### config.mk
export PLATFORM = ihp-sg13g2
export DESIGN_NAME = conv_stream_tx
export DESIGN_NICKNAME = d
export VERILOG_FILES = /design/src/rtl/conv_stream_tx.sv
export SDC_FILE = /design/constraint.sdc
export NUM_CORES = 1
export LEC_CHECK = 0
export ABC_AREA = 1
export BUFFER_PORTS_ARGS = -buffer_cell sg13g2_buf_2
export CAP_MARGIN = 40
export CORE_ASPECT_RATIO = 1.25
export CORE_MARGIN = 24
export CORE_UTILIZATION = 60
export DETAILED_ROUTE_END_ITERATION = 10
export PLACE_DENSITY = 0.83
export SLEW_MARGIN = 20
export SYNTH_ARGS = -nofsm -noshare
export SYNTH_HDL_FRONTEND = slang
export SYNTH_SLANG_ARGS = --single-unit
### constraint.sdc
create_clock -name clk -period 2 [get_ports clk]
set_input_delay 0.4 -clock clk [delete_from_list [all_inputs] [get_ports clk]]
set_output_delay 0.4 -clock clk [all_outputs]
set_load 0.01 [all_outputs]
### src/rtl/conv_stream_tx.sv
// -----------------------------------------------------------------------------
// conv_stream_tx
//   Host-side initiator for the CONV nibble-stream port. Buffers one frame of
//   N_IN nibbles (8 x-samples then 8 h-samples), streams it into CONV under
//   busy back-pressure, counts the N_OUT returned results and pulses done.
//
//   Optional feature: define CONV_TX_CHKSUM_EN to build a 16-bit accumulator
//   of the returned conv_dout values on chk; otherwise chk is tied to zero.
//
// Ports
//   clk             in   single clock, posedge
//   reset           in   asynchronous active-low reset
//   ld_en/ld_data   in   host write strobe / nibble into the frame buffer
//   start           in   begin transmitting a full buffer
//   conv_busy       in   CONV busy (no nibble accepted this cycle)
//   conv_out_valid  in   CONV result strobe
//   conv_dout       in   CONV result value
//   Din/in_en       out  nibble and its valid towards CONV
//   full            out  buffer holds N_IN nibbles
//   active          out  frame in flight (SEND or WAIT)
//   done            out  one-cycle pulse after the last result
//   err_stray       out  sticky: result strobe seen while idle
//   chk             out  frame checksum (zero unless CONV_TX_CHKSUM_EN)
// -----------------------------------------------------------------------------
module conv_stream_tx #(
  parameter int N_IN  = 16,
  parameter int N_OUT = 15
) (
  input  logic        clk,
  input  logic        reset,
  input  logic        ld_en,
  input  logic [3:0]  ld_data,
  input  logic        start,
  input  logic        conv_busy,
  input  logic        conv_out_valid,
  input  logic [7:0]  conv_dout,
  output logic [3:0]  Din,
  output logic        in_en,
  output logic        full,
  output logic        active,
  output logic        done,
  output logic        err_stray,
  output logic [15:0] chk
);

  localparam logic [4:0] LP_N_IN  = 5'(N_IN);
  localparam logic [4:0] LP_LAST  = 5'(N_IN - 1);
  localparam logic [3:0] LP_N_OUT = 4'(N_OUT);

  typedef enum logic [1:0] {
    S_IDLE = 2'd0,
    S_SEND = 2'd1,
    S_WAIT = 2'd2,
    S_DONE = 2'd3
  } state_t;

  state_t     r_state;
  state_t     w_state_nxt;
  logic [3:0] r_buf [N_IN];
  logic [4:0] r_wr_ptr;
  logic [4:0] r_rd_ptr;
  logic [3:0] r_res_cnt;
  logic       r_err_stray;

  logic w_load;
  logic w_start;
  logic w_xfer;
  logic w_count;
  logic w_last_xfer;
  logic w_res_done;

  // ---- control decode ------------------------------------------------------
  assign full    = (r_wr_ptr == LP_N_IN);
  assign w_load  = (r_state == S_IDLE) && ld_en && !full;
  assign w_start = (r_state == S_IDLE) && start && full;
  assign w_xfer  = (r_state == S_SEND) && !conv_busy;
  // Results are counted in SEND as well as WAIT; the counter stops at N_OUT
  // so late strobes in SEND cannot wrap it.
  assign w_count = ((r_state == S_SEND) || (r_state == S_WAIT)) &&
                   conv_out_valid && (r_res_cnt != LP_N_OUT);
  assign w_last_xfer = w_xfer && (r_rd_ptr == LP_LAST);
  // Result set is complete either already, or with this cycle's strobe.
  assign w_res_done  = (r_res_cnt == LP_N_OUT) ||
                       (w_count && (r_res_cnt == LP_N_OUT - 4'd1));

  // ---- next state / outputs ------------------------------------------------
  always_comb begin
    w_state_nxt = r_state;
    in_en       = 1'b0;
    Din         = 4'h0;
    active      = 1'b0;
    done        = 1'b0;
    case (r_state)
      S_IDLE: begin
        if (w_start) w_state_nxt = S_SEND;
      end
      S_SEND: begin
        active = 1'b1;
        in_en  = w_xfer;
        if (w_xfer) Din = r_buf[r_rd_ptr[3:0]];
        // A result set that completes early still waits for the last nibble.
        if (w_last_xfer) w_state_nxt = w_res_done ? S_DONE : S_WAIT;
      end
      S_WAIT: begin
        active = 1'b1;
        if (w_res_done) w_state_nxt = S_DONE;
      end
      S_DONE: begin
        done        = 1'b1;
        w_state_nxt = S_IDLE;
      end
      default: w_state_nxt = S_IDLE;
    endcase
  end

  // ---- state and control registers -----------------------------------------
  always_ff @(posedge clk or negedge reset) begin
    if (!reset) begin
      r_state     <= S_IDLE;
      r_wr_ptr    <= '0;
      r_rd_ptr    <= '0;
      r_res_cnt   <= '0;
      r_err_stray <= 1'b0;
    end else begin
      r_state <= w_state_nxt;

      if (r_state == S_DONE)
        r_wr_ptr <= '0;
      else if (w_load)
        r_wr_ptr <= r_wr_ptr + 5'd1;

      if (w_start)
        r_rd_ptr <= '0;
      else if (w_xfer && (r_rd_ptr != LP_N_IN))
        r_rd_ptr <= r_rd_ptr + 5'd1;

      if (w_start)
        r_res_cnt <= '0;
      else if (w_count)
        r_res_cnt <= r_res_cnt + 4'd1;

      if ((r_state == S_IDLE) && conv_out_valid)
        r_err_stray <= 1'b1;
    end
  end

  assign err_stray = r_err_stray;

  // ---- frame buffer (data only, no reset) ----------------------------------
  always_ff @(posedge clk) begin
    if (w_load) r_buf[r_wr_ptr[3:0]] <= ld_data;
  end

  // ---- checksum ------------------------------------------------------------
`ifdef CONV_TX_CHKSUM_EN
  logic [15:0] r_chk;

  always_ff @(posedge clk or negedge reset) begin
    if (!reset)
      r_chk <= '0;
    else if (w_start)
      r_chk <= '0;
    else if (w_count)
      r_chk <= r_chk + {8'h00, conv_dout};
  end

  assign chk = r_chk;
`else
  logic w_unused_dout;

  assign w_unused_dout = ^conv_dout;
  assign chk           = 16'h0000;
`endif

endmodule

* Word level (Yosys, flattened, before mapping)
Memories as Yosys holds them, arrays and structs flattened.
Cells that the tools add are included.
** Word-level totals
- Word-level logic and storage cells :: 60
- Memories :: 1
- RAM bits :: 64
- Output and inout bits :: 25
- Input bits :: 18
- Bits in registers :: 17
** Memories
- r_buf :: depth 16, bits a word 4, rd ports 1, clocked after memory_dff 0, write ports 1, RTL line 59 : logic [3:0] r_buf [N_IN];
** Operators by class
- Reductions and logical operators :: 21
- Muxes and demuxes :: 18
- Eq/ne operators :: 12
- Add/subtract/negate cells :: 3
** Operators with widths (count)
- 2-to-1 mux 5 bit :: 4
- 2-to-1 mux 4 bit :: 4
- logical AND 1 bit :: 11
- adder 5 x 1 -> 5 bit, second input constant :: 2
- == test 4 bit, second input constant :: 2
- one-hot mux 2 bit (4 select lines) :: 1
- 2-to-1 mux 1 bit :: 6
- 2-to-1 mux 2 bit :: 3
- inequality test 2 bit, second input constant :: 3
- nonzero test 2 bit :: 3
- == test 5 x 4 -> 1 bit, second input constant :: 1
- == test 5 bit, second input constant :: 1
- inequality test 5 bit, second input constant :: 1
- adder 4 x 1 -> 4 bit, second input constant :: 1
- == test 2 bit, second input constant :: 2
- inequality test 4 bit, second input constant :: 1
- AND reduction 3 bit :: 1
- == test 2 x 1 -> 1 bit, second input constant :: 1
- zero test 1 bit :: 2
- zero test 2 bit :: 1
- logical OR 1 bit :: 2
- OR reduction 2 bit :: 1

* Logic depth before layout (Yosys ltp)
Gate-level depths: netlist (run 1).
- Word-level depth :: 9
- Depth in mapped cells :: 11
- Depth with buffers taken out :: 10

* Least setup slack after synthesis (run 1)
OpenSTA, ideal clock, no wires.
- Kind :: input to output
- From :: in conv_busy
- To :: out Din[0]
- Path buffers :: 0
- Setup slack :: 0.715 ns
- Cell stages on the path :: 3
- Data arrival time :: 0.885 ns
- Required time :: 1.600 ns
- Cell sequence :: nor3_1 > inv_1 > a21oi_1
** On the way
- Cells in the longest elaborated chain, start to end :: 4
** RTL lines
- start, declared :: RTL line 34 : input logic conv_busy,
- zero test 1 bit :: RTL line 76 : assign w_xfer = (r_state == S_SEND) && !conv_busy;
- logical AND 1 bit :: RTL line 76
- 2-to-1 mux 4 bit :: RTL line 100 : if (w_xfer) Din = r_buf[r_rd_ptr[3:0]];
- 2-to-1 mux 4 bit :: RTL line 93 : case (r_state)
- end, declared :: RTL line 37 : output logic [3:0] Din,
No other way between the ends.

* Final worst setup path (run 1)
- From :: reg r_rd_ptr[1]
- To :: out Din[0]
** On the way
- Cells in the longest elaborated chain, start to end :: 3
** RTL lines
- start, declared :: RTL line 61 : logic [4:0] r_rd_ptr;
- start signal, assigned :: RTL line 135 : r_rd_ptr <= r_rd_ptr + 5'd1;
- memory (16 x 4 bit)
- 2-to-1 mux 4 bit :: RTL line 100
- 2-to-1 mux 4 bit :: RTL line 93
No other way between the ends.

==> impl_metrics.env, run 1 <==
export IMPL_syn_to_final_growth_pct=13.0
export IMPL_worst_slack_ns=0.122
export IMPL_ys_top_cells_by_area="dfrbpq_1 51%, nand2_1 14%, o21ai_1 6.4%"
export IMPL_rows=32
export IMPL_critPathKind="reg2out"
export IMPL_cts_root_buf="buf_4"
export IMPL_dr_wl_metal4_microns=959
export IMPL_period_share_pct=93.9
export IMPL_synthCells=533
export IMPL_setup_viol=0
export IMPL_avgViaCountPerCell=5.56
export IMPL_die_w_microns=150
export IMPL_routed_wl_mm=14.0
export IMPL_cp_required_ns=1.60
export IMPL_worstPathCellList="inv_2 > nand2_2 > buf_2 > nor2b_1 > nor2_1 > a21oi_1 > nor2_1 > a21oi_1 > buf_2"
export IMPL_fin_crit_ns=1.88
export IMPL_yosysSeqAreaShare_pct=51.3
export IMPL_end_kind="primary output"
export IMPL_die_area_sq_um=26200
export IMPL_grt_start_max_net_pins=17
export IMPL_path_buf_inv=3
export IMPL_hold_class="in2async"
export IMPL_grt_pass1_wl_mm=21.8
export IMPL_holdWs_ns=0.268
export IMPL_max_slew_margin_pct=88.4
export IMPL_peakVddDrop_v=0.0111
export IMPL_wl_metal2_mm=7.80
export IMPL_crit_path_max_incr_delay_ns=0.25
export IMPL_ant_nets=0
export IMPL_firstDrtPassIters=4
export IMPL_status="finished, violations left"
export IMPL_fin_tns_setup_ns=0
export IMPL_cts_setup_buffers=0
export IMPL_final_hold_violation_count=0
export IMPL_taps=0
export IMPL_ys_warn_count=1
export IMPL_path_max_fanout=8
export IMPL_p_per_area_nw_per_um2=699
export IMPL_leakage_uw=0.259
export IMPL_clockBufferDepth=2
export IMPL_floorplan_initialDensity_pct=63.2
export IMPL_grt_pass1_vias=3437
export IMPL_post_place_ws_ns=0.422
export IMPL_cap_violations=0
export IMPL_cts_buffers=17
export IMPL_ys_ff_latch=81
export IMPL_n_antenna_cell=0
export IMPL_port_buffers=18
export IMPL_postCtsHoldBufs=0
export IMPL_vias=3597
export IMPL_drc_errors=0
export IMPL_synth_area_sq_um=7740
export IMPL_drive_above_1_share_pct=11.7
export IMPL_ios=43
export IMPL_grtUsageTotal_pct=7.48
export IMPL_synth_top_area_share_pct=51.3
export IMPL_insertion_delay_ns=0.34
export IMPL_worstMarginPinSlew_ns=0.291
export IMPL_synth_cell_type_count=28
export IMPL_hpwl_mm=10.7
export IMPL_clk_pin_slew_worst_paths_ns=0.03
export IMPL_fin_nets=652
export IMPL_htreeDepth=4
export IMPL_tritoncts="built"
export IMPL_routedWlPerCell_microns=21.6
export IMPL_drv_slew=0
export IMPL_cp_start_kind="flop"
export IMPL_synth_area_per_cell_sq_um=14.5
export IMPL_fmax_mhz=532
export IMPL_grt_setup_unrepaired="false"
export IMPL_synth_top_area_cell="dfrbpq_1"
export IMPL_grt_overflow=0
export IMPL_fp_coreArea_sq_um=12300
export IMPL_arrival_ns=1.48
export IMPL_antenna_found_initial=0
export IMPL_drv_fanout=1
export IMPL_crit_family="buffers and inverters"
export IMPL_critPathSlowestCell="dfrbpq_1"
export IMPL_clock_sinks=81
export IMPL_fp_dieH_microns=175
export IMPL_drtIter0Drc=174
export IMPL_skew_ns=0.00537
export IMPL_dr_wl_metal3_mm=5.24
export IMPL_gp_congestion=0.488
export IMPL_violations="fanout limit"
[cells in the mapped netlist (all sizes together)]
library cell and instances:
inv 43, o21ai 55, nor2b 23, tiehi 1, nand2 162, dfrbpq 81
tielo 1, and2 1, a21o 1, nand2b 17, nor2 42, nor4 1
a21oi 30, nand4 2, and3 1, buf 34, nand3 26, nor3 11
xnor2 1
[sequential cells by signal, indices dropped and copies added (netlist names)]
| name | flops |
|---|---|
| r_state | 2 |
| r_rd_ptr | 5 |
| err_stray | 1 |
| r_wr_ptr | 5 |
| r_buf | 64 |
| r_res_cnt | 4 |
[placed cells by master, fill, tap and decap left out]
master and n:
a21oi_1 30, tiehi 64, dfrbpq_2 1, nor3_1 9, nor2_1 34, nor2b_2 1
nor3_2 2, nand4_1 2, nand2_2 19, dfrbpq_1 80, buf_4 1, a21o_1 1
and3_1 1, buf_8 16, nand3_1 26, tielo 16, xnor2_1 1, inv_1 52
inv_4 1, nor2b_1 22, and2_1 1, nand2_1 143, o21ai_1 55, nor2_2 8
nand2b_1 17, inv_2 5, nor4_2 1, buf_1 17, buf_2 21
[through the flow]
| step | cell area, sq um | util, % | std cells | total power, uW |
|---|---|---|---|---|
| 2_1_floorplan | 8300 | - | 611 | 4670 |
| 3_3_place_gp | 8260 | 67.4 | 615 | 4920 |
| 3_5_place_dp | 8260 | 67.4 | 615 | 5010 |
| 4_1_cts | 8730 | 71.3 | 647 | 6100 |
| 5_1_grt | 8750 | 71.4 | 647 | 6450 |
| 6_report | 8750 | 71.4 | 647 | 6120 |
[worst paths after layout]
path / startpoint / end / slack [ns] / depth (start not counted)
max: r_rd_ptr[1] / Din[0] / 0.12 / 9
min: reset / r_rd_ptr[0] / 0.27 / 1
max reg2reg: r_state[1] / r_buf[0][3] / 0.67 / 7
min reg2reg: err_stray / err_stray / 0.29 / 1
max in group asynchronous: reset / r_res_cnt[2] / 1.23 / 3
min in group clk: conv_out_valid / err_stray / 0.27 / 2
[kinds of logic after synthesis]
logic type / synth area share [%]
buf+inv: 7.79
other cells: 0.188
compound gates: 10.1
xor+xnor: 0.188
simple gates: 30.4
flops: 51.3
[power by group]
part / internal, uW / switching [uW] / total [uW]
Sequential: 3170 / 294 / 3460
Combinational: 612 / 969 / 1580
Clock: 626 / 448 / 1070
Total: 4400 / 1710 / 6120
[final cells by class]
type / instances / area (sq um)
Timing Repair Buffer: 38 / 314
Clock buffer: 17 / 392
Inverter: 43 / 249
Sequential cell: 81 / 3970
Clock inverter: 15 / 81.6
Fill cell: 592 / 3510
Multi-Input combinational cell: 373 / 3160
Tie cell: 80 / 581
[repair_timing]
item,CTS,global route
gates resized for setup,0,7
setup endpoints to repair,0,4
endpoints found under the hold margin,0,0
[layer usage]
layer / track usage (%) / vias to the layer above / share of wire, %
Metal2: 20.9 / 1581 / 56
Metal5: 0 / - / 0
Metal1: - / 1874 / -
Metal4: 0.395 / 0 / 6.9
Metal3: 9.81 / 142 / 37
Note: power is estimated with default switching activity, not from simulation.
==> inputs of run 2 (changes only) <==
--- a/config.mk
+++ b/config.mk
@@ -5,14 +5,14 @@
 export SDC_FILE = /design/constraint.sdc
 export NUM_CORES = 1
 export LEC_CHECK = 0
-export ABC_AREA = 1
+export ABC_AREA = 0
 export BUFFER_PORTS_ARGS = -buffer_cell sg13g2_buf_2
 export CAP_MARGIN = 40
 export CORE_ASPECT_RATIO = 1.25
 export CORE_MARGIN = 24
 export CORE_UTILIZATION = 60
 export DETAILED_ROUTE_END_ITERATION = 10
-export PLACE_DENSITY = 0.83
+export PLACE_DENSITY = 0.84
 export SLEW_MARGIN = 20
 export SYNTH_ARGS = -nofsm -noshare
 export SYNTH_HDL_FRONTEND = slang
==> constraint.sdc (replaced) <==
create_clock -name clk -period 2.38 [get_ports clk]
set_input_delay 0.476 -clock clk [delete_from_list [all_inputs] [get_ports clk]]
set_output_delay 0.476 -clock clk [all_outputs]
set_load 0.01 [all_outputs]
==> run 2 against run 1 <==
Net effect: the run still ends with fanout limit unresolved; critical path depth shrank 4; combinational power shrank 19%; via count is 28% lower; worst setup slack better by 0.14 ns; register-to-register slack gained 0.27 ns; largest power group unchanged; first-iteration DRC count is 26% higher; critical endpoint is now Din[3]; design area fell by 4.8%; total power fell by 17%; sequential cell count unchanged; clock-buffer cell count is the same; critical path type unchanged.
==> impl_metrics.env, run 2 <==
export IMPL_status="finished, violations left"
export IMPL_violations="fanout limit"
export IMPL_gp_congestion=0.502
export IMPL_fp_dieH_microns=171
export IMPL_fin_crit_ns=2.12
export IMPL_port_buffers=18
export IMPL_taps=0
export IMPL_ios=43
export IMPL_drtIter0Drc=220
export IMPL_ant_nets=0
export IMPL_fp_coreArea_sq_um=11500
export IMPL_cts_setup_buffers=0
export IMPL_die_w_microns=146
export IMPL_synth_top_area_share_pct=55.0
export IMPL_syn_to_final_growth_pct=15.3
export IMPL_cap_violations=0
export IMPL_firstDrtPassIters=4
export IMPL_total_power_uw=5100
export IMPL_leakage_uw=0.253
export IMPL_grt_pass1_wl_mm=18.7
export IMPL_fmax_mhz=472
export IMPL_drc_errors=0
export IMPL_path_buf_inv=2
export IMPL_fin_nets=446
export IMPL_cp_depth=5
export IMPL_final_cell_mix="81 x dfrbpq_1, 64 x tiehi, 55 x mux2_1"
export IMPL_grt_pass1_vias=2721
export IMPL_synth_area_per_cell_sq_um=22.3
export IMPL_routedWlPerCell_microns=27.0
export IMPL_ys_ff_latch=81
export IMPL_synth_area_sq_um=7220
export IMPL_yosysSeqAreaShare_pct=55.0
export IMPL_cp_start_kind="flop"
export IMPL_rows=31
export IMPL_floorplan_initialDensity_pct=62.9
export IMPL_hpwl_mm=9.23
export IMPL_grt_metal2_usage_pct=18.4
export IMPL_place_area_sq_um=7850
export IMPL_ys_top_cells_by_area="dfrbpq_1 55%, mux2_1 14%, mux4_1 7.9%"
export IMPL_n_fill_cell=461
export IMPL_arrival_ns=1.64
export IMPL_cts_root_buf="buf_4"
export IMPL_final_hold_violation_count=0
export IMPL_final_util_pct=72.6
export IMPL_avgViaCountPerCell=5.89
export IMPL_drive_above_1_share_pct=12.2
export IMPL_crit_family="simple AND/OR/NAND/NOR gates"
export IMPL_setup_viol=0
export IMPL_worstPathCellList="inv_1 > nor4_1 > a22oi_1 > o21ai_1 > buf_2"
export IMPL_largest_reg_flops=64
export IMPL_period_share_pct=89.1
export IMPL_yosysMostFrequentCell="dfrbpq_1"
export IMPL_gr_usage_metal4_pct=0.0557
export IMPL_peakVddDrop_v=0.00357
export IMPL_antenna_found_initial=0
export IMPL_worstMarginPinSlew_ns=0.383
export IMPL_r2r_cells=4
export IMPL_fin_cells=441
export IMPL_metal3_usage_pct=9.87
export IMPL_n_antenna_cell=0
export IMPL_crit_path_max_incr_delay_ns=0.38
export IMPL_p_per_area_nw_per_um2=613
export IMPL_skew_ns=0.00537
export IMPL_routed_wl_mm=11.9
export IMPL_gr_max_usage_layer="Metal2"
export IMPL_grtUsageTotal_pct=6.81
export IMPL_cp_required_ns=1.90
export IMPL_insertion_delay_ns=0.34
export IMPL_drv_slew=0
export IMPL_grt_setup_unrepaired="false"
export IMPL_clockBufferDepth=2
export IMPL_critPathSlowestCell="nor4_1"
export IMPL_dp_cells=409
export IMPL_finalInstanceArea_sq_um=8330
export IMPL_synth_ff_type="dfrbpq_1"
export IMPL_path_max_fanout=8
export IMPL_clock_sinks=81
export IMPL_synthCells=324
export IMPL_final_common_cell="dfrbpq_1"
export IMPL_postCtsResizedCells=0
export IMPL_synth_top_area_cell="dfrbpq_1"
export IMPL_die_area_sq_um=24900
export IMPL_critPathKind="reg2out"
export IMPL_synth_common_cells="81 x dfrbpq_1, 55 x mux2_1, 26 x buf_1"
export IMPL_cts_buffers=17
export IMPL_max_slew_margin_pct=84.7
export IMPL_grt_overflow=0
export IMPL_ys_warn_count=1
export IMPL_end_kind="primary output"
export IMPL_clk_pin_slew_worst_paths_ns=0.04
export IMPL_htreeDepth=4
export IMPL_grt_start_max_net_pins=17
export IMPL_drv_fanout=1
export IMPL_whs_path_depth=1
export IMPL_vias=2597
export IMPL_tritoncts="built"
export IMPL_postCtsHoldBufs=0
export IMPL_hold_class="reg2reg"
export IMPL_fin_tns_setup_ns=0
export IMPL_synth_cell_type_count=32
[run 2: cell count changes in the layout (fill, tap and decap cells not counted), sizes merged, moves of 7 or more]
cell    previous run  this run
o21ai             55        14
nor2              42        23
a21oi             30         8
nor3              11         4
nand2            162        13
inv               58        25
nand3             26         7
nand2b            17         5
mux2               0        67
mux4               0        15
nor2b             23         4
[run 2: kinds of logic (layout without fill, tap and decap cells)]
group	Yosys count	count (layout)	share of synthesized area, %
AOI/OAI and AO/OA	28	28	3.69
xor gates and xnor gates	7	7	1.41
buffers and inverters	42	81	4.32
DFF	81	81	55.0
muxes	82	82	25.1
other	2	80	0.201
and+or+nand+nor	82	82	10.4
[run 2: where the power goes]
group,total (uW),internal [uW],switching [uW]
Combinational,1280,763,512
Clock,899,526,373
Sequential,2930,2660,273
[run 2: final timing paths]
check	start	endpoint	slack, ns
max in group asynchronous	reset	r_rd_ptr[2]	1.75
min reg2reg	err_stray	err_stray	0.29
max	r_rd_ptr[1]	Din[3]	0.26
min in group asynchronous	reset	r_res_cnt[3]	0.35
min	err_stray	err_stray	0.29
max reg2reg	r_state[1]	r_buf[14][1]	0.94
[run 2: layer usage]
layer,share of wire (%),wire (microns),vias to the layer above
Metal1,-,-,1360
Metal2,58,6910,1173
Metal3,40,4740,64
Metal4,2.1,255,0
Metal5,0,0,-
[run 2: worst register-to-register path, stage delays in order, from the launching register on]
cell,delay (ns)
dfrbpq_1,0.25
nor2_2,0.17
nand4_1,0.31
nor2_1,0.34
mux2_2,0.25
[run 2: through the flow]
stage | hold WS (ns) | setup WS, ns
final | 0.289 | 0.260
after detailed placement | 0.282 | 0.621
after global placement | 0.272 | 0.676
after floorplan | 0.268 | 0.841
after CTS | 0.292 | 0.254
after global routing | 0.299 | 0.132
[run 2: layout make-up]
cell class | count | area (sq um) | share of cell area [%]
flip-flops and latches | 81 | 3970 | 47.6
multi-input cells | 199 | 2930 | 35.1
tie cells | 80 | 581 | 6.97
clock buffers | 17 | 392 | 4.71
repair buffers | 39 | 325 | 3.90
clock inverters | 15 | 81.6 | 0.980
inverters | 10 | 54.4 | 0.654
==> inputs of run 3 (changes only) <==
--- a/config.mk
+++ b/config.mk
@@ -7,12 +7,13 @@
 export LEC_CHECK = 0
 export ABC_AREA = 0
 export BUFFER_PORTS_ARGS = -buffer_cell sg13g2_buf_2
-export CAP_MARGIN = 40
+export CAP_MARGIN = 15
 export CORE_ASPECT_RATIO = 1.25
 export CORE_MARGIN = 24
-export CORE_UTILIZATION = 60
+export CORE_UTILIZATION = 45
+export CTS_CLUSTER_DIAMETER = 60
 export DETAILED_ROUTE_END_ITERATION = 10
-export PLACE_DENSITY = 0.84
+export PLACE_DENSITY = 0.65
 export SLEW_MARGIN = 20
 export SYNTH_ARGS = -nofsm -noshare
 export SYNTH_HDL_FRONTEND = slang
==> run 3 against run 2 <==
Net effect: the run still ends with fanout limit unresolved; critical endpoint unchanged; worst setup slack got worse by 0.019 ns; clock power is essentially flat; global-route usage shrank 1.2 points; via count barely moved; non-clock buffer count increased by 1; first-iteration DRC count down 37%; sequential power is essentially flat.
==> impl_metrics.env, run 3 (same netlist as run 2, synthesis figures left out) <==
export IMPL_status="finished, violations left"
export IMPL_violations="fanout limit"
export IMPL_setup_viol=0
export IMPL_critPathSlowestCell="nor4_1"
export IMPL_arrival_ns=1.66
export IMPL_cts_root_buf="buf_4"
export IMPL_clock_sinks=81
export IMPL_worstMarginPinSlew_ns=0.383
export IMPL_n_fill_cell=829
export IMPL_multiInputGateArea_sq_um=2930
export IMPL_grt_pass1_wl_mm=18.8
export IMPL_gp_congestion=0.515
export IMPL_end_kind="primary output"
export IMPL_syn_to_final_growth_pct=15.3
export IMPL_antenna_found_initial=0
export IMPL_fin_nets=447
export IMPL_htreeDepth=4
export IMPL_cts_setup_buffers=0
export IMPL_r2r_cells=4
export IMPL_drv_slew=0
export IMPL_place_area_sq_um=7850
export IMPL_grt_overflow=0
export IMPL_fp_coreArea_sq_um=15400
export IMPL_fp_dieH_microns=190
export IMPL_largest_reg_flops=64
export IMPL_routedWlPerCell_microns=27.6
export IMPL_grt_pass1_vias=2806
export IMPL_insertion_delay_ns=0.34
export IMPL_leakage_uw=0.489
export IMPL_routed_wl_mm=12.2
export IMPL_avgViaCountPerCell=5.87
export IMPL_grt_setup_unrepaired="false"
export IMPL_p_per_area_nw_per_um2=615
export IMPL_drive_above_1_share_pct=11.8
export IMPL_floorplan_initialDensity_pct=46.8
export IMPL_clk_pin_slew_worst_paths_ns=0.03
export IMPL_firstDrtPassIters=4
export IMPL_die_w_microns=161
export IMPL_path_max_fanout=8
export IMPL_drc_errors=0
export IMPL_die_area_sq_um=30600
export IMPL_critPathKind="reg2out"
export IMPL_grtUsageTotal_pct=5.58
export IMPL_fmax_mhz=468
export IMPL_grt_start_max_net_pins=17
export IMPL_cp_start_kind="flop"
export IMPL_final_common_cell="dfrbpq_1"
export IMPL_final_cell_mix="81 x dfrbpq_1, 64 x tiehi, 55 x mux2_1"
export IMPL_fin_crit_ns=2.14
export IMPL_port_buffers=18
export IMPL_tritoncts="built"
export IMPL_regArea_sq_um=3970
export IMPL_taps=0
export IMPL_drv_fanout=1
export IMPL_rows=36
export IMPL_fin_tns_setup_ns=0
export IMPL_hpwl_mm=9.15
export IMPL_postCtsHoldBufs=0
export IMPL_peakVddDrop_v=0.00775
export IMPL_cts_buffers=17
export IMPL_final_hold_violation_count=0
export IMPL_ant_nets=0
export IMPL_vias=2595
export IMPL_max_slew_margin_pct=84.7
export IMPL_cp_required_ns=1.90
export IMPL_cap_violations=0
export IMPL_finalInstanceArea_sq_um=8330
export IMPL_ios=43
export IMPL_clockBufferDepth=2
export IMPL_skew_ns=0.00439
export IMPL_worstPathCellList="nand2b_1 > buf_1 > nor4_1 > a22oi_1 > o21ai_1 > buf_2"
export IMPL_crit_path_max_incr_delay_ns=0.32
export IMPL_whs_path_depth=1
export IMPL_hold_class="reg2reg"
export IMPL_drtIter0Drc=139
export IMPL_n_antenna_cell=0
export IMPL_postCtsResizedCells=0
export IMPL_period_share_pct=89.9
run 3: final cells by class:
type | instances | area share, %
Tie cell | 80 | 6.97
Sequential cell | 81 | 47.7
Inverter | 10 | 0.654
Clock buffer | 17 | 4.71
Clock inverter | 15 | 0.981
Timing Repair Buffer | 40 | 3.88
Multi-Input combinational cell | 199 | 35.1
run 3: metal layers:
metal / vias up / routed length, microns / GRT usage [%]
Metal5: - / 28 / 0
Metal4: 2 / 262 / 0.0587
Metal3: 48 / 5670 / 9.12
Metal2: 1186 / 6250 / 13.6
Metal1: 1359 / - / -
run 3: worst max-delay path, delay by kind of cell (launching register included):
| family | cells | cell delay (ns) |
|---|---|---|
| AO/OA/AOI/OAI | 2 | 0.26 |
| buffers and inverters | 2 | 0.28 |
| flip-flops | 1 | 0.25 |
| AND/OR/NAND/NOR | 2 | 0.54 |
run 3: through the flow:
step	setup slack [ns]	utilization [%]	total power, uW	hold WS (ns)	instances
3_3_place_gp	0.546	50.9	4200	0.274	410
4_1_cts	0.210	54.0	5140	0.290	442
3_5_place_dp	0.556	50.9	4230	0.280	410
6_report	0.241	54.0	5120	0.284	442
2_1_floorplan	0.841	-	3910	0.268	402
5_1_grt	0.116	54.0	5350	0.302	442
run 3: worst paths after layout:
check | from | endpoint | slack, ns
max | r_state[1] | Din[3] | 0.24
min | err_stray | err_stray | 0.28
max reg2reg | r_state[1] | r_buf[6][1] | 0.96
min reg2reg | err_stray | err_stray | 0.28
max in group asynchronous | reset | r_rd_ptr[1] | 1.76
min in group asynchronous | reset | r_state[0] | 0.33
run 3: power breakdown:
part / total [uW] / internal [uW] / switching (uW)
clock network: 897 / 526 / 371
logic: 1310 / 762 / 548
registers: 2910 / 2660 / 255
total: 5120 / 3940 / 1170
